--- config.mk ---
export PLATFORM = asap7
export DESIGN_NAME = object_line_scanner
export DESIGN_NICKNAME = d
export VERILOG_FILES = /design/src/rtl/object_line_scanner.sv
export SDC_FILE = /design/constraint.sdc
export NUM_CORES = 1
export LEC_CHECK = 0
export BUFFER_PORTS_ARGS = -buffer_cell BUFx2_ASAP7_75t_R
export CAP_MARGIN = 20
export CORE_MARGIN = 1
export CORE_UTILIZATION = 40
export CORNER = BC
export CTS_BUF_LIST = BUFx2_ASAP7_75t_R BUFx4_ASAP7_75t_R BUFx8_ASAP7_75t_R
export CTS_CLUSTER_SIZE = 20
export DETAILED_ROUTE_END_ITERATION = 10
export PLACE_DENSITY = 0.66
export SYNTH_ARGS = -nofsm -noshare
export SYNTH_HDL_FRONTEND = slang
export SYNTH_SLANG_ARGS = --single-unit
--- constraint.sdc ---
# times in ps, capacitances in fF
create_clock -name clk -period 670 [get_ports clk]
set_input_delay 201 -clock clk [delete_from_list [all_inputs] [get_ports clk]]
set_output_delay 201 -clock clk [all_outputs]
set_load 5 [all_outputs]
--- src/rtl/object_line_scanner.sv ---
// Per-scanline object scanner: gathers objects crossing the next line during h-blank
// and reports per-pixel hits. Optional overflow statistics via OBJSCAN_OVERFLOW_STAT_EN.
module object_line_scanner #(
  parameter int MAX_BULLETS = 8,
  parameter int MAX_SLOTS   = 4,
  parameter int TANK_SIZE   = 32,
  parameter int BULLET_SIZE = 8,
  parameter int H_ACTIVE    = 640,
  parameter int H_TOTAL     = 800,
  parameter int V_ACTIVE    = 480
) (
  input  logic        clk,
  input  logic        reset,
  input  logic        video_on,
  input  logic [9:0]  pixel_x,
  input  logic [9:0]  pixel_y,
  input  logic [2:0]  tank_addr,
  input  logic [2:0]  oppo_addr,
  input  logic [31:0] tank_data,
  input  logic [31:0] oppo_data,
  input  logic [2:0]  bullet_addr [2*MAX_BULLETS],
  input  logic [31:0] bullet_data [2*MAX_BULLETS],
  output logic        obj_hit,
  output logic [4:0]  obj_id,
  output logic [2:0]  sprite_addr,
  output logic [1:0]  sprite_dir,
  output logic [4:0]  sprite_row,
  output logic [4:0]  sprite_col,
  output logic        line_overflow
`ifdef OBJSCAN_OVERFLOW_STAT_EN
  ,
  output logic [7:0]  overflow_count
`endif
);

  localparam int NUM_OBJ = 2 + 2*MAX_BULLETS;
  localparam int CW      = $clog2(MAX_SLOTS + 1);

  typedef enum logic [1:0] {IDLE, SCAN, DONE} state_t;

  typedef struct packed {
    logic [9:0] x;
    logic [4:0] row;
    logic [2:0] addr;
    logic [1:0] dir;
    logic [4:0] id;
  } slot_t;

  state_t        state;
  logic [9:0]    ny;
  logic [4:0]    idx;
  slot_t         back_slot  [MAX_SLOTS];
  slot_t         front_slot [MAX_SLOTS];
  logic [CW-1:0] back_cnt;
  logic [CW-1:0] front_cnt;
  logic          back_ovf;

  function automatic logic [10:0] obj_size(input logic [4:0] id);
    return (id < 5'd2) ? 11'(TANK_SIZE) : 11'(BULLET_SIZE);
  endfunction

  // Object-state mux for the word under inspection this SCAN cycle
  logic [31:0] cur_word;
  logic [2:0]  cur_addr;
  always_comb begin
    cur_word = '0;
    cur_addr = '0;
    if (idx == 5'd0) begin
      cur_word = tank_data;
      cur_addr = tank_addr;
    end else if (idx == 5'd1) begin
      cur_word = oppo_data;
      cur_addr = oppo_addr;
    end else begin
      for (int unsigned b = 0; b < 2*MAX_BULLETS; b++) begin
        if (idx == 5'(b + 2)) begin
          cur_word = bullet_data[b];
          cur_addr = bullet_addr[b];
        end
      end
    end
  end

  logic        unused_word_bits;
  logic [10:0] obj_y;
  logic [10:0] ny_ext;
  logic        keep;
  slot_t       new_slot;
  assign unused_word_bits = ^cur_word[8:0];
  assign obj_y    = {1'b0, cur_word[18:9]};
  assign ny_ext   = {1'b0, ny};
  assign keep     = cur_word[31] && (obj_y <= ny_ext) && (ny_ext < obj_y + obj_size(idx));
  assign new_slot = '{x: cur_word[28:19], row: 5'(ny - cur_word[18:9]),
                      addr: cur_addr, dir: cur_word[30:29], id: idx};

  always_ff @(posedge clk or negedge reset) begin
    if (!reset) begin
      state         <= IDLE;
      ny            <= '0;
      idx           <= '0;
      back_cnt      <= '0;
      front_cnt     <= '0;
      back_ovf      <= 1'b0;
      line_overflow <= 1'b0;
      for (int unsigned s = 0; s < MAX_SLOTS; s++) begin
        back_slot[s]  <= '0;
        front_slot[s] <= '0;
      end
`ifdef OBJSCAN_OVERFLOW_STAT_EN
      overflow_count <= '0;
`endif
    end else begin
      case (state)
        IDLE: begin
          if (pixel_x == 10'(H_ACTIVE)) begin
            ny       <= (pixel_y == 10'(V_ACTIVE - 1)) ? '0 : pixel_y + 10'd1;
            back_cnt <= '0;
            back_ovf <= 1'b0;
            idx      <= '0;
            state    <= SCAN;
          end
        end
        SCAN: begin
          if (keep) begin
            if (back_cnt < CW'(MAX_SLOTS)) begin
              for (int unsigned s = 0; s < MAX_SLOTS; s++)
                if (back_cnt == CW'(s)) back_slot[s] <= new_slot;
              back_cnt <= back_cnt + 1'b1;
            end else begin
              back_ovf <= 1'b1;
            end
          end
          if (idx == 5'(NUM_OBJ - 1)) state <= DONE;
          else                        idx   <= idx + 5'd1;
        end
        DONE: begin
          if (pixel_x == 10'(H_TOTAL - 1)) begin
            front_slot    <= back_slot;
            front_cnt     <= back_cnt;
            line_overflow <= back_ovf;
`ifdef OBJSCAN_OVERFLOW_STAT_EN
            if (back_ovf && overflow_count != 8'hFF) overflow_count <= overflow_count + 8'd1;
`endif
            state <= IDLE;
          end
        end
        default: state <= IDLE;
      endcase
    end
  end

  // Ascending search with a found flag so the lowest slot (lowest object index) wins
  logic       found;
  slot_t      hit_slot;
  logic [4:0] hit_col;
  always_comb begin
    found    = 1'b0;
    hit_slot = '0;
    hit_col  = '0;
    for (int unsigned s = 0; s < MAX_SLOTS; s++) begin
      if (!found && (CW'(s) < front_cnt) &&
          ({1'b0, front_slot[s].x} <= {1'b0, pixel_x}) &&
          ({1'b0, pixel_x} < {1'b0, front_slot[s].x} + obj_size(front_slot[s].id))) begin
        found    = 1'b1;
        hit_slot = front_slot[s];
        hit_col  = 5'(pixel_x - front_slot[s].x);
      end
    end
  end

  always_ff @(posedge clk or negedge reset) begin
    if (!reset) begin
      obj_hit     <= 1'b0;
      obj_id      <= '0;
      sprite_addr <= '0;
      sprite_dir  <= '0;
      sprite_row  <= '0;
      sprite_col  <= '0;
    end else if (video_on && found) begin
      obj_hit     <= 1'b1;
      obj_id      <= hit_slot.id;
      sprite_addr <= hit_slot.addr;
      sprite_dir  <= hit_slot.dir;
      sprite_row  <= hit_slot.row;
      sprite_col  <= hit_col;
    end else begin
      obj_hit     <= 1'b0;
      obj_id      <= '0;
      sprite_addr <= '0;
      sprite_dir  <= '0;
      sprite_row  <= '0;
      sprite_col  <= '0;
    end
  end

endmodule

# Word-level counts from Yosys, hierarchy flattened
# Cells that the tools add are included.
[totals]
ff_bits = 246
inputBits = 653
output_inout_bits = 22
elab_cells = 224
[op_classes]
n_addsub = 13
n_lt_le_gt_ge = 20
eq_ne = 32
mux = 75
n_reduce_logical = 31
[op_table]
columns = ["op", "count"]
rows = [
  ["two-way mux 32 bit", 18],
  ["two-way mux 3 bit", 22],
  ["two-way mux 15 bit", 4],
  ["adder 10 x 6 -> 11 bit", 5],
  ["less-than comparator 10 x 11 -> 1 bit", 5],
  ["<= comparator 10 bit", 5],
  ["two-way mux 5 bit", 9],
  ["== test 5 x 4 -> 1 bit (second input constant)", 8],
  ["two-way mux 6 bit", 5],
  ["less-than comparator 5 x 2 -> 1 bit (second input constant)", 5],
  ["subtractor 5 bit", 5],
  ["AND reduction 4 bit", 6],
  ["== test 10 bit (second input constant)", 2],
  ["== test 5 x 3 -> 1 bit (second input constant)", 4],
  ["logical AND 1 bit", 14],
  ["inequality test 2 bit (second input constant)", 7],
  ["adder 10 x 1 -> 10 bit (second input constant)", 1],
  ["== test 10 x 9 -> 1 bit (second input constant)", 1],
  ["== test 5 x 2 -> 1 bit (second input constant)", 2],
  ["== test 5 bit (second input constant)", 2],
  ["two-way mux 10 bit", 1],
  ["one-hot mux 5 bit (2 select lines)", 1],
  ["two-way mux 1 bit", 8],
  ["two-way mux 2 bit", 4],
  ["other kinds (20)", 27],
]

# Depth between registers and ports, before layout
# Gate-level depths: netlist of run 1.
[logic_depth]
depth_word = 24
ltp_mapped = 22
ltp_nobuf = 17

# Least setup slack after synthesis of run 1
# Ideal clock, no wire load.
[synth_path]
path_kind = "input port to flip-flop"
from = "input pixel_x[1]"
to = "register obj_id[0]"
setup_ps = 14.7
arrival_ps = 576.1
required_ps = 655.3
path_slack_ps = 79.2
path_stages = 19
path_buffers = 4
cell_sequence = "BUFx2 -> INVx1 -> FAx1 -> INVx1 -> FAx1 -> AO21x1 -> OA211x2 -> AOI221x1 -> AO32x1 -> AO31x2 -> AO32x1 -> MAJx2 -> OA21x2 -> BUFx2 -> OR3x1 -> BUFx2 -> BUFx2 -> OAI21x1 -> OA21x2"
[synth_between]
elab_chain_cells = 21
word_cells_on_any_way = 32
classes_between = "8 x order compare; 9 x mux; 15 x reduce/logical"
[synth_lines]
columns = ["element", "line_no", "text"]
rows = [
  ["start: declaration", "15", "input logic [9:0] pixel_x,"],
  ["<= comparator 10 bit", "162", "({1'b0, front_slot[s].x} <= {1'b0, pixel_x}) &&"],
  ["logical AND 1 bit", "161", "if (!found && (CW'(s) < front_cnt) &&"],
  ["logical AND 1 bit", "162", ""],
  ["two-way mux 1 bit", "161", ""],
  ["zero test 1 bit", "161", ""],
  ["logical AND 1 bit (2 in series)", "161", ""],
  ["logical AND 1 bit", "162", ""],
  ["two-way mux 1 bit", "161", ""],
  ["(+3 left out)", "-", ""],
  ["logical AND 1 bit", "162", ""],
  ["two-way mux 1 bit", "161", ""],
  ["zero test 1 bit", "161", ""],
  ["logical AND 1 bit (2 in series)", "161", ""],
  ["logical AND 1 bit", "162", ""],
  ["two-way mux 1 bit", "161", ""],
  ["logical AND 1 bit", "179", "end else if (video_on && found) begin"],
  ["two-way mux 5 bit (*)", "179", ""],
  ["end signal: assignment", "181", "obj_id <= hit_slot.id;"],
  ["end: declaration", "24", "output logic [4:0] obj_id,"],
]
# Every way passes the cells marked *; elsewhere a longest branch is shown, timed or not.
# A chain may end at the register's enable or synchronous reset.

# Final worst setup path of run 1
[layout_path]
from = "register idx[2]"
to = "register back_slot[20] (netlist name)"
[layout_between]
elab_chain_cells = 23
word_cells_on_any_way = 44
classes_between = "1 x add/sub; 3 x order compare; 17 x eq/ne; 19 x mux; 4 x reduce/logical"
[layout_lines]
columns = ["element", "line_no", "text"]
rows = [
  ["start: declaration", "51", "logic [4:0] idx;"],
  ["start signal: assignment", "134", "else idx <= idx + 5'd1;"],
  ["== test 5 x 2 -> 1 bit", "76", "if (idx == 5'(b + 2)) begin"],
  ["two-way mux 32 bit (16 in series)", "76", ""],
  ["two-way mux 32 bit", "71", "end else if (idx == 5'd1) begin"],
  ["two-way mux 32 bit", "68", "if (idx == 5'd0) begin"],
  ["adder 10 x 6 -> 11 bit or <= comparator 10 bit (tied branches)", "92", "assign keep = cur_word[31] && (obj_y <= ny_ext) && (ny_ext < obj_y + obj_size(idx));"],
  ["less-than comparator 10 x 11 -> 1 bit or logical AND 1 bit (tied branches)", "92", ""],
  ["logical AND 1 bit", "92", ""],
  ["AND reduction 4 bit (no source line)", "-", ""],
  ["end signal: indexed assignment", "127", "if (back_cnt == CW'(s)) back_slot[s] <= new_slot;"],
  ["end: declaration", "52", "slot_t back_slot [MAX_SLOTS];"],
]
# Parallel ways exist; a longest one is shown, timed or not.

==> run_results.csv, run 1 <==
group,metric,value,unit
min_path,timing.hold.worst.start,"back_slot[1]",
place,gpl.final_weighted_congestion,0.661,
timing,final-max-slew-violation-count,41,
global_routing,grtUsageTotal,14.7,%
clocking,cts_setup_buffers,0,
power_and_ir_drop,sw_frac_of_total,41.0,%
timing,report.final.hold_viol_count,0,
yosys,yosysMostFrequentCell,"DFFASRHQNx1_ASAP7_75t_R",
power_and_ir_drop,power.sequential.fraction,24.5,%
outcome,status,"complete, but fails checks",
timing,final_setup_violation_count,0,
routing,drc,0,
clocking,ctsLongestPathBuffers,3,
yosys,syn-mean-instance-area,0.139,µm²
clocking,numCtsBuffers,28,
timing,final.setup.tns,0,ps
min_path,hold_path.class,"flop to flop",
routing,wire_per_inst,3.45,µm
routing,drtIter0Drc,789,
routing,wire_length_on_m4,1620,µm
setup_path,timing.critical_path.required,718,ps
global_routing,grt_pass1_vias,20919,
clocking,post_cts_resized,0,
yosys,synthTopCellsByArea,"DFFASRHQNx1_ASAP7_75t_R, OA21x2_ASAP7_75t_R, NAND2x1_ASAP7_75t_R",
setup_path,critical_path.startpoint_type,"flop",
setup_path,end_kind,"flop",
clocking,insertion_delay,65,ps
floorplanning,coreArea,647,µm²
yosys,synthTopCellsByCount,"DFFASRHQNx1_ASAP7_75t_R, OA21x2_ASAP7_75t_R, BUFx2_ASAP7_75t_R",
yosys,synth_flop_cell,"DFFASRHQNx1_ASAP7_75t_R",
floorplanning,ioPinCount,675,
place,hpwlAfterDp,7750,µm
power_and_ir_drop,portion_of_total_power_attributed_to_the_clock_network,17.9,%
timing,period_share,94.5,%
power_and_ir_drop,comb_power_share,57.6,%
global_routing,grt_first_pass_wirelength,13600,µm
setup_path,critical_setup_path_class,"flop to flop",
setup_path,worstPathArrival,681,ps
routing,route.layer.m2.wl,3080,µm
routing,firstDrtPassIters,4,
yosys,ys_seq_area_share,35.7,%
final_layout,area.sequential,93.3,µm²
yosys,asyncSetResetFlopFracSynth,100,%
floorplanning,die_y,27.6,µm
setup_path,crit_start,"idx[2]",
final_layout,insertedDiodeCount,0,
timing,hold_ws,37.0,ps
outcome,failing_checks,"slew limit",
routing,finalWirelength,9660,µm
floorplanning,start_util,40.4,%
yosys,mappedNetlistArea,261,µm²
timing,maxClockFrequency,1.58,GHz
setup_path,worst-path-max-fanout,24,
yosys,yosysTopAreaCell,"DFFASRHQNx1_ASAP7_75t_R",
power_and_ir_drop,worst_ir_drop_vdd,3.47,mV
clocking,ctsHoldBuffers,0,
routing,m3WireLength,4360,µm
final_layout,fillerInstances,3432,
setup_path,rr_worst_depth,17,
routing,via_count,23481,
global_routing,global_route.overflow_total,0,
yosys,synthesis.yosys.warnings,1,
floorplanning,floorplan.die.width,27.6,µm
timing,skew,4.64,ps
timing,final_period_minus_worst_setup_slack,633,ps
floorplanning,floorplan.die_area,760,µm²
final_layout,drive_above_1_share,46.5,%
final_layout,syn_to_final_growth,20.4,%
clocking,numClockSinks,246,
yosys,synth_top_area_share,35.7,%
power_and_ir_drop,p_per_area,7510,nW/µm²
clocking,cts.clk_slew.worst_paths,12,ps
clocking,tritoncts,"done",
final_layout,fin_util,48.7,%
timing,rsz0062_at_grt,"no",
place,placed_cell_area,308,µm²
job,max_cap_violations,0,
setup_path,crit-reg2reg-launch,"idx[2]",
routing,vias_per_cell,8.38,
clocking,htree_num_levels,1,
timing,max_slew.worst_pin.slew,358,ps
power_and_ir_drop,cellInternalPower,1390,µW
yosys,synth.ff_latch_count,246,
global_routing,grt_max_degree,114,
power_and_ir_drop,leakagePower,0.199,µW
power_and_ir_drop,power_switching,968,µW
final_layout,final_instance_area,315,µm²
final_layout,finalNetCount,3214,
routing,ant_nets,0,
yosys,synthCells,1885,
final_layout,combined_area_of_the_multi_input_logic_cells,151,µm²
min_path,worstHoldPathCells,1,
timing,timing.max_slew.rel_slack,-12.0,%
floorplanning,rows,94,
place,buffer_ports.inserted,512,
clocking,cts_root_buffer,"BUFx8_ASAP7_75t_R",
yosys,synth_cell_types,46,
==> kinds of logic (layout without fill, tap and decap cells) <==
family | Yosys count | after routing | share of synthesized area (%)
AOI/OAI and AO/OA | 687 | 687 | 31.1
buffers and inverters | 259 | 695 | 6.43
and+or+nand+nor | 594 | 594 | 21.0
adders and majority gates | 44 | 44 | 2.54
xor gates and xnor gates | 54 | 54 | 3.31
other | 1 | 246 | 0.0167
DFF | 246 | 246 | 35.7
==> metal layers <==
layer | track usage (%) | up-vias
M6 | 0 | 0
M7 | 0 | -
M5 | 5.32 | 2
M3 | 28.0 | 2255
M1 | - | 8029
M4 | 7.64 | 382
M2 | 31.6 | 12813
==> power groups by stage <==
stage / combinational [µW] / sequential [µW] / clock [µW]
floorplan: 1100 / 575 / 0
global placement: 1330 / 588 / 0
detailed placement: 1340 / 588 / 0
CTS: 1340 / 577 / 426
global route: 1400 / 581 / 444
finish: 1360 / 579 / 424
==> layout make-up <==
cell class	count	area share [%]
clock inverter	5	0.107
inverter	89	1.25
tie	246	3.42
tap	236	2.19
sequential	246	29.6
multi-input combinational	1379	48.1
timing repair buffer	559	13.3
clock buffer	42	1.95
==> flip-flops by register name, indices dropped and copies added (netlist names) <==
name           cells
back_cnt           3
sprite_col         5
state              2
line_overflow      1
front_slot       100
obj_id             5
back_ovf           1
back_slot        100
sprite_row         5
obj_hit            1
sprite_addr        3
idx                5
ny                10
front_cnt          3
sprite_dir         2
==> path summary, 6_finish.rpt <==
path	slack, ps	to
min reg2reg	37	front_slot[1]
max reg2reg	37	back_slot[20]
max in group asynchronous	386	ny[3]
max	37	back_slot[20]
min	37	front_slot[1]
min in group asynchronous	137	front_slot[18]
==> through the flow <==
| stage | setup WS, ps | instances | total power [µW] |
|---|---|---|---|
| finish | 36.7 | 2802 | 2360 |
| global route | 20.9 | 2802 | 2420 |
| CTS | 45.0 | 2802 | 2350 |
| detailed placement | 15.0 | 2755 | 1930 |
| global placement | 19.1 | 2755 | 1920 |
| floorplan | 79.2 | 2130 | 1670 |
==> worst max-delay path, cell delays in order, from the launching register on <==
cell and delay [ps]:
DFFASRHQNx1_ASAP7_75t_R 77, INVx1_ASAP7_75t_R 62, OR5x1_ASAP7_75t_R 44, BUFx3_ASAP7_75t_R 25, OA22x2_ASAP7_75t_R 25, OA211x2_ASAP7_75t_R 27, AO21x1_ASAP7_75t_R 24, NAND2x1_ASAP7_75t_R 15
FAx1_ASAP7_75t_R 21, FAx1_ASAP7_75t_R 31, INVx1_ASAP7_75t_R 14, MAJx2_ASAP7_75t_R 24, MAJx2_ASAP7_75t_R 19, OA211x2_ASAP7_75t_R 28, OAI21x1_ASAP7_75t_R 20, AOI211x1_ASAP7_75t_R 46
NAND2x2_ASAP7_75t_R 62, OA21x2_ASAP7_75t_R 28
==> cells in the final DEF, fill, tap and decap left out, types with 31 or more instances in the layout <==
| cell type | count |
|---|---|
| MAJx2_ASAP7_75t_R | 32 |
| XNOR2x2_ASAP7_75t_R | 39 |
| AO21x1_ASAP7_75t_R | 81 |
| AO32x1_ASAP7_75t_R | 71 |
| DFFASRHQNx1_ASAP7_75t_R | 246 |
| OA211x2_ASAP7_75t_R | 31 |
| OAI21x1_ASAP7_75t_R | 36 |
| OR2x2_ASAP7_75t_R | 58 |
| NAND2x1_ASAP7_75t_R | 146 |
| BUFx3_ASAP7_75t_R | 38 |
| BUFx2_ASAP7_75t_R | 523 |
| TIEHIx1_ASAP7_75t_R | 246 |
| AND3x1_ASAP7_75t_R | 35 |
| AOI21x1_ASAP7_75t_R | 106 |
| AO222x2_ASAP7_75t_R | 44 |
| AND2x2_ASAP7_75t_R | 136 |
| AO221x1_ASAP7_75t_R | 60 |
| NOR2x1_ASAP7_75t_R | 43 |
| INVx1_ASAP7_75t_R | 88 |
| OA21x2_ASAP7_75t_R | 199 |
| OR3x1_ASAP7_75t_R | 64 |
Note: power is estimated with default switching activity, not from simulation.
==> run 2: changes to the inputs <==
--- a/config.mk
+++ b/config.mk
@@ -7,7 +7,7 @@
 export LEC_CHECK = 0
 export BUFFER_PORTS_ARGS = -buffer_cell BUFx2_ASAP7_75t_R
 export CAP_MARGIN = 20
-export CORE_MARGIN = 1
+export CORE_MARGIN = 2
 export CORE_UTILIZATION = 40
 export CORNER = BC
 export CTS_BUF_LIST = BUFx2_ASAP7_75t_R BUFx4_ASAP7_75t_R BUFx8_ASAP7_75t_R
==> run_results.csv, run 2 (same netlist as run 1, synthesis figures left out) <==
group,metric,value,unit
place,placed_cell_area,308,µm²
global_routing,grt_max_degree,127,
timing,skew,4.38,ps
timing,rsz0062_at_grt,"no",
clocking,cts_setup_buffers,0,
clocking,ctsLongestPathBuffers,3,
outcome,status,"complete, no violations",
setup_path,worstPathCellList,"INVx1, AND3x1, AND2x2, AO222x2, OR3x1, AO21x1, NAND2x1, FAx1, FAx1, INVx1, MAJx2, MAJx2, OA211x2, OAI21x1, AOI211x1, NAND2x2, OA21x2",
final_layout,final_instance_area,315,µm²
routing,wire_per_inst,3.58,µm
clocking,cts.clk_slew.worst_paths,14,ps
setup_path,critical_setup_path_class,"flop to flop",
routing,drtIter0Drc,817,
power_and_ir_drop,cellInternalPower,1420,µW
setup_path,crit_path_top_delay_cell,"DFFASRHQNx1_ASAP7_75t_R",
routing,via_count,23732,
timing,maxClockFrequency,1.58,GHz
global_routing,grt_first_pass_wirelength,14000,µm
timing,final_period_minus_worst_setup_slack,634,ps
clocking,htree_num_levels,1,
timing,final-max-slew-violation-count,0,
floorplanning,floorplan.die_area,874,µm²
timing,layout_setup_ws,36.4,ps
setup_path,timing.critical_path.required,720,ps
final_layout,syn_to_final_growth,20.6,%
clocking,ctsHoldBuffers,0,
setup_path,worstPathArrival,683,ps
power_and_ir_drop,worst_ir_drop_vdd,3.40,mV
timing,final_setup_violation_count,0,
setup_path,worst-path-max-fanout,24,
final_layout,insertedDiodeCount,0,
place,dpl_worst_slack,14.5,ps
power_and_ir_drop,portion_of_total_power_attributed_to_the_clock_network,19.1,%
floorplanning,floorplan.die.width,29.6,µm
clocking,numCtsBuffers,28,
clocking,post_cts_resized,0,
global_routing,grt_pass1_vias,20930,
place,buffer_ports.inserted,512,
job,max_cap_violations,0,
place,gpl.final_weighted_congestion,0.703,
power_and_ir_drop,power.total,2390,µW
power_and_ir_drop,p_per_area,7590,nW/µm²
floorplanning,ioPinCount,675,
min_path,hold_path.class,"flop to flop",
power_and_ir_drop,sw_frac_of_total,40.6,%
timing,timing.max_slew.rel_slack,4.61,%
setup_path,end_kind,"flop",
floorplanning,rows,94,
power_and_ir_drop,power.sequential.fraction,24.5,%
timing,report.final.hold_viol_count,0,
global_routing,global_route.overflow_total,0,
timing,final.setup.tns,0,ps
clocking,cts_root_buffer,"BUFx8_ASAP7_75t_R",
clocking,tritoncts,"done",
setup_path,critical_path.startpoint_type,"flop",
power_and_ir_drop,power_switching,972,µW
power_and_ir_drop,comb_power_share,56.4,%
final_layout,most-common-layout-cells,"BUFx2_ASAP7_75t_R, DFFASRHQNx1_ASAP7_75t_R, TIEHIx1_ASAP7_75t_R, OA21x2_ASAP7_75t_R, NAND2x1_ASAP7_75t_R",
routing,ant_nets,0,
final_layout,largest_registers,"back_slot: 100 flops, front_slot: 100 flops, ny: 10 flops",
setup_path,slowest_delay,73,ps
timing,max_slew.worst_pin.slew,305,ps
min_path,worstHoldPathCells,1,
final_layout,drive_above_1_share,46.6,%
routing,drc,0,
routing,firstDrtPassIters,5,
clocking,insertion_delay,65,ps
final_layout,finish.cell_count_without_fillers,2805,
setup_path,rr_worst_depth,17,
final_layout,finalNetCount,3215,
floorplanning,start_util,40.4,%
global_routing,grtUsageTotal,13.3,%
clocking,numClockSinks,246,
place,dp_cells,2756,
routing,vias_per_cell,8.46,
routing,finalWirelength,10000,µm
final_layout,layout_commonest_cell,"BUFx2_ASAP7_75t_R",
final_layout,fillerInstances,3386,
place,hpwlAfterDp,8220,µm
timing,period_share,94.6,%
floorplanning,coreArea,647,µm²
floorplanning,die_y,29.6,µm
power_and_ir_drop,leakagePower,0.200,µW
run 2: changes by cell type in the layout (fill, tap and decap cells not counted), sizes merged:
| cell | before | now |
|---|---|---|
| BUF | 601 | 603 |
| INV | 94 | 95 |
run 2: final timing paths:
| kind | start | to | slack [ps] |
|---|---|---|---|
| max in group asynchronous | reset | idx[2] | 366 |
| worst min register to register | back_slot[39] | front_slot[39] | 37 |
| worst min-delay path | back_slot[39] | front_slot[39] | 37 |
| min in group asynchronous | reset | sprite_col[2] | 150 |
| worst max register to register | idx[3] | back_slot[22] | 36 |
| worst max-delay path | idx[3] | back_slot[22] | 36 |
run 2: layout make-up:
type	count	area (µm²)	area share, %
repair buffers	560	41.9	13.3
clock buffers	43	6.81	2.16
flip-flops and latches	246	93.3	29.6
well taps	236	6.88	2.18
clock inverters	6	0.379	0.120
tie cells	246	10.8	3.41
multi-input cells	1379	151	48.0
inverters	89	3.92	1.24
run 2: worst max-delay path, delay by kind of cell, from the launching register on:
| kind | cells | cell delay (ps) |
|---|---|---|
| buffers and inverters | 2 | 65 |
| AOI/OAI and AO/OA | 6 | 183 |
| DFF | 1 | 73 |
| adders and majority gates | 4 | 93 |
| and+or+nand+nor | 5 | 183 |
run 2: power groups by stage:
stage	sequential, µW	combinational (µW)	clock [µW]
floorplan	575	1100	0
global placement	595	1320	0
detailed placement	595	1330	0
CTS	585	1330	459
global route	589	1390	479
finish	586	1350	457
run 2: through the flow:
step / utilization (%) / hold WS [ps]
4_1_cts: 48.7 / 37.7
2_1_floorplan: - / 39.5
6_report: 48.7 / 36.9
5_1_grt: 48.7 / 39.1
3_3_place_gp: 47.6 / 40.2
3_5_place_dp: 47.6 / 40.2
run 2: layer usage:
| metal | wire length (µm) | track usage [%] |
|---|---|---|
| M7 | 60 | 0.705 |
| M3 | 4410 | 24.9 |
| M5 | 848 | 6.40 |
| M2 | 3010 | 26.4 |
| M6 | 6 | 0.0210 |
| M4 | 1700 | 7.50 |
==> run 3: changes to the inputs <==
==> constraint.sdc (replaced) <==
# times in ps, capacitances in fF
create_clock -name clk -period 677 [get_ports clk]
set_input_delay 203.1 -clock clk [delete_from_list [all_inputs] [get_ports clk]]
set_output_delay 203.1 -clock clk [all_outputs]
set_load 5 [all_outputs]
==> run_results.csv, run 3 (same netlist as run 1, synthesis figures left out) <==
group,metric,value,unit
setup_path,crit_path_top_delay_cell,"DFFASRHQNx1_ASAP7_75t_R",
timing,layout_setup_ws,31.4,ps
clocking,ctsHoldBuffers,0,
final_layout,area.sequential,93.3,µm²
timing,final.setup.tns,0,ps
setup_path,crit-reg2reg-launch,"idx[0]",
place,gpl.final_weighted_congestion,0.704,
power_and_ir_drop,leakagePower,0.200,µW
final_layout,layout_commonest_cell,"BUFx2_ASAP7_75t_R",
final_layout,most-common-layout-cells,"BUFx2_ASAP7_75t_R, DFFASRHQNx1_ASAP7_75t_R, TIEHIx1_ASAP7_75t_R, OA21x2_ASAP7_75t_R, NAND2x1_ASAP7_75t_R",
routing,drtIter0Drc,857,
global_routing,grt_max_degree,132,
clocking,ctsLongestPathBuffers,3,
global_routing,grtUsageTotal,13.1,%
routing,ant_nets,0,
clocking,cts.clk_slew.worst_paths,12,ps
setup_path,crit_start,"idx[0]",
routing,wire_per_inst,3.56,µm
timing,rsz0062_at_grt,"no",
setup_path,critical_path.startpoint_type,"flop",
setup_path,timing.critical_path.required,726,ps
routing,finalWirelength,9980,µm
final_layout,largest_registers,"back_slot: 100 flops, front_slot: 100 flops, ny: 10 flops",
routing,drc,0,
setup_path,worstPathBufferInverterCount,2,
place,hpwlAfterDp,8140,µm
clocking,cts_setup_buffers,0,
clocking,insertion_delay,65,ps
place,buffer_ports.inserted,512,
final_layout,syn_to_final_growth,20.9,%
routing,vias_per_cell,8.39,
timing,timing.max_slew.rel_slack,-22.0,%
timing,maxClockFrequency,1.55,GHz
floorplanning,floorplan.die_area,874,µm²
timing,final_period_minus_worst_setup_slack,646,ps
floorplanning,die_y,29.6,µm
timing,period_share,95.4,%
clocking,post_cts_resized,0,
floorplanning,start_util,40.4,%
routing,via_count,23540,
clocking,htree_num_levels,1,
floorplanning,coreArea,647,µm²
timing,report.final.hold_viol_count,0,
setup_path,slowest_delay,66,ps
clocking,tritoncts,"done",
floorplanning,rows,94,
global_routing,grt_first_pass_wirelength,13800,µm
place,dpl_worst_slack,18.2,ps
power_and_ir_drop,p_per_area,7620,nW/µm²
power_and_ir_drop,power.total,2410,µW
clocking,numCtsBuffers,28,
outcome,status,"complete, but fails checks",
floorplanning,ioPinCount,675,
setup_path,worstPathArrival,694,ps
final_layout,fin_util,48.9,%
clocking,cts_root_buffer,"BUFx8_ASAP7_75t_R",
final_layout,drive_above_1_share,46.6,%
final_layout,insertedDiodeCount,0,
timing,max_slew.worst_pin.slew,390,ps
setup_path,worst-path-max-fanout,24,
timing,final-max-slew-violation-count,68,
timing,skew,4.63,ps
min_path,hold_path.class,"flop to flop",
routing,firstDrtPassIters,4,
final_layout,fillerInstances,3357,
setup_path,worstPathCellList,"BUFx3, AND3x1, AND3x1, AO222x2, OR3x1, AO21x1, AO21x1, NAND2x1, FAx1, FAx1, INVx1, MAJx2, MAJx2, OA211x2, OAI21x1, AOI211x1, NAND2x2, OA21x2",
setup_path,crit_family,"compound AO/OA/AOI/OAI gates",
setup_path,end_kind,"flop",
min_path,timing.hold.worst.start,"back_slot[16]",
final_layout,combined_area_of_the_multi_input_logic_cells,151,µm²
final_layout,finalNetCount,3214,
global_routing,global_route.overflow_total,0,
global_routing,grt_pass1_vias,20740,
job,max_cap_violations,0,
setup_path,critical_setup_path_class,"flop to flop",
timing,final_setup_violation_count,0,
clocking,numClockSinks,246,
power_and_ir_drop,worst_ir_drop_vdd,2.89,mV
outcome,failing_checks,"slew limit",
floorplanning,floorplan.die.width,29.6,µm
## run 3: stage by stage
stage | hold slack (ps) | std cells | instance area [µm²]
after floorplan | 39.5 | 2130 | 272
after global placement | 39.9 | 2755 | 308
after detailed placement | 40.1 | 2755 | 308
after CTS | 37.3 | 2806 | 316
after global routing | 37.5 | 2806 | 316
final | 36.9 | 2806 | 316
## run 3: layout make-up
type / count / share of cell area (%)
well taps: 236 / 2.18
inverters: 89 / 1.24
clock inverters: 5 / 0.129
clock buffers: 46 / 2.42
multi-input cells: 1379 / 47.9
flip-flops and latches: 246 / 29.5
tie cells: 246 / 3.40
repair buffers: 559 / 13.2
## run 3: final timing paths
path | to | slack, ps | cells past startpoint
setup / recovery | back_slot[21] | 31 | 18
hold / removal | front_slot[16] | 37 | 1
setup reg to reg | back_slot[21] | 31 | 18
hold reg to reg | front_slot[16] | 37 | 1
max in group asynchronous | back_slot[30] | 351 | 2
min in group asynchronous | sprite_col[4] | 143 | 1
## run 3: layer usage
metal  vias to the layer above  routed length (µm)  global-route usage, %
M1                        8034                   -                      -
M2                       12743                3070                   26.4
M3                        2295                4380                   24.6
M4                         432                1620                   7.28
M5                          20                 813                   6.18
M6                          16                   7                 0.0140
M7                           -                  85                  0.987
## run 3: power by group
part	switching, µW	total (µW)	internal [µW]
clock network	203	493	289
registers	49.4	575	526
logic	712	1340	630
total	965	2410	1440
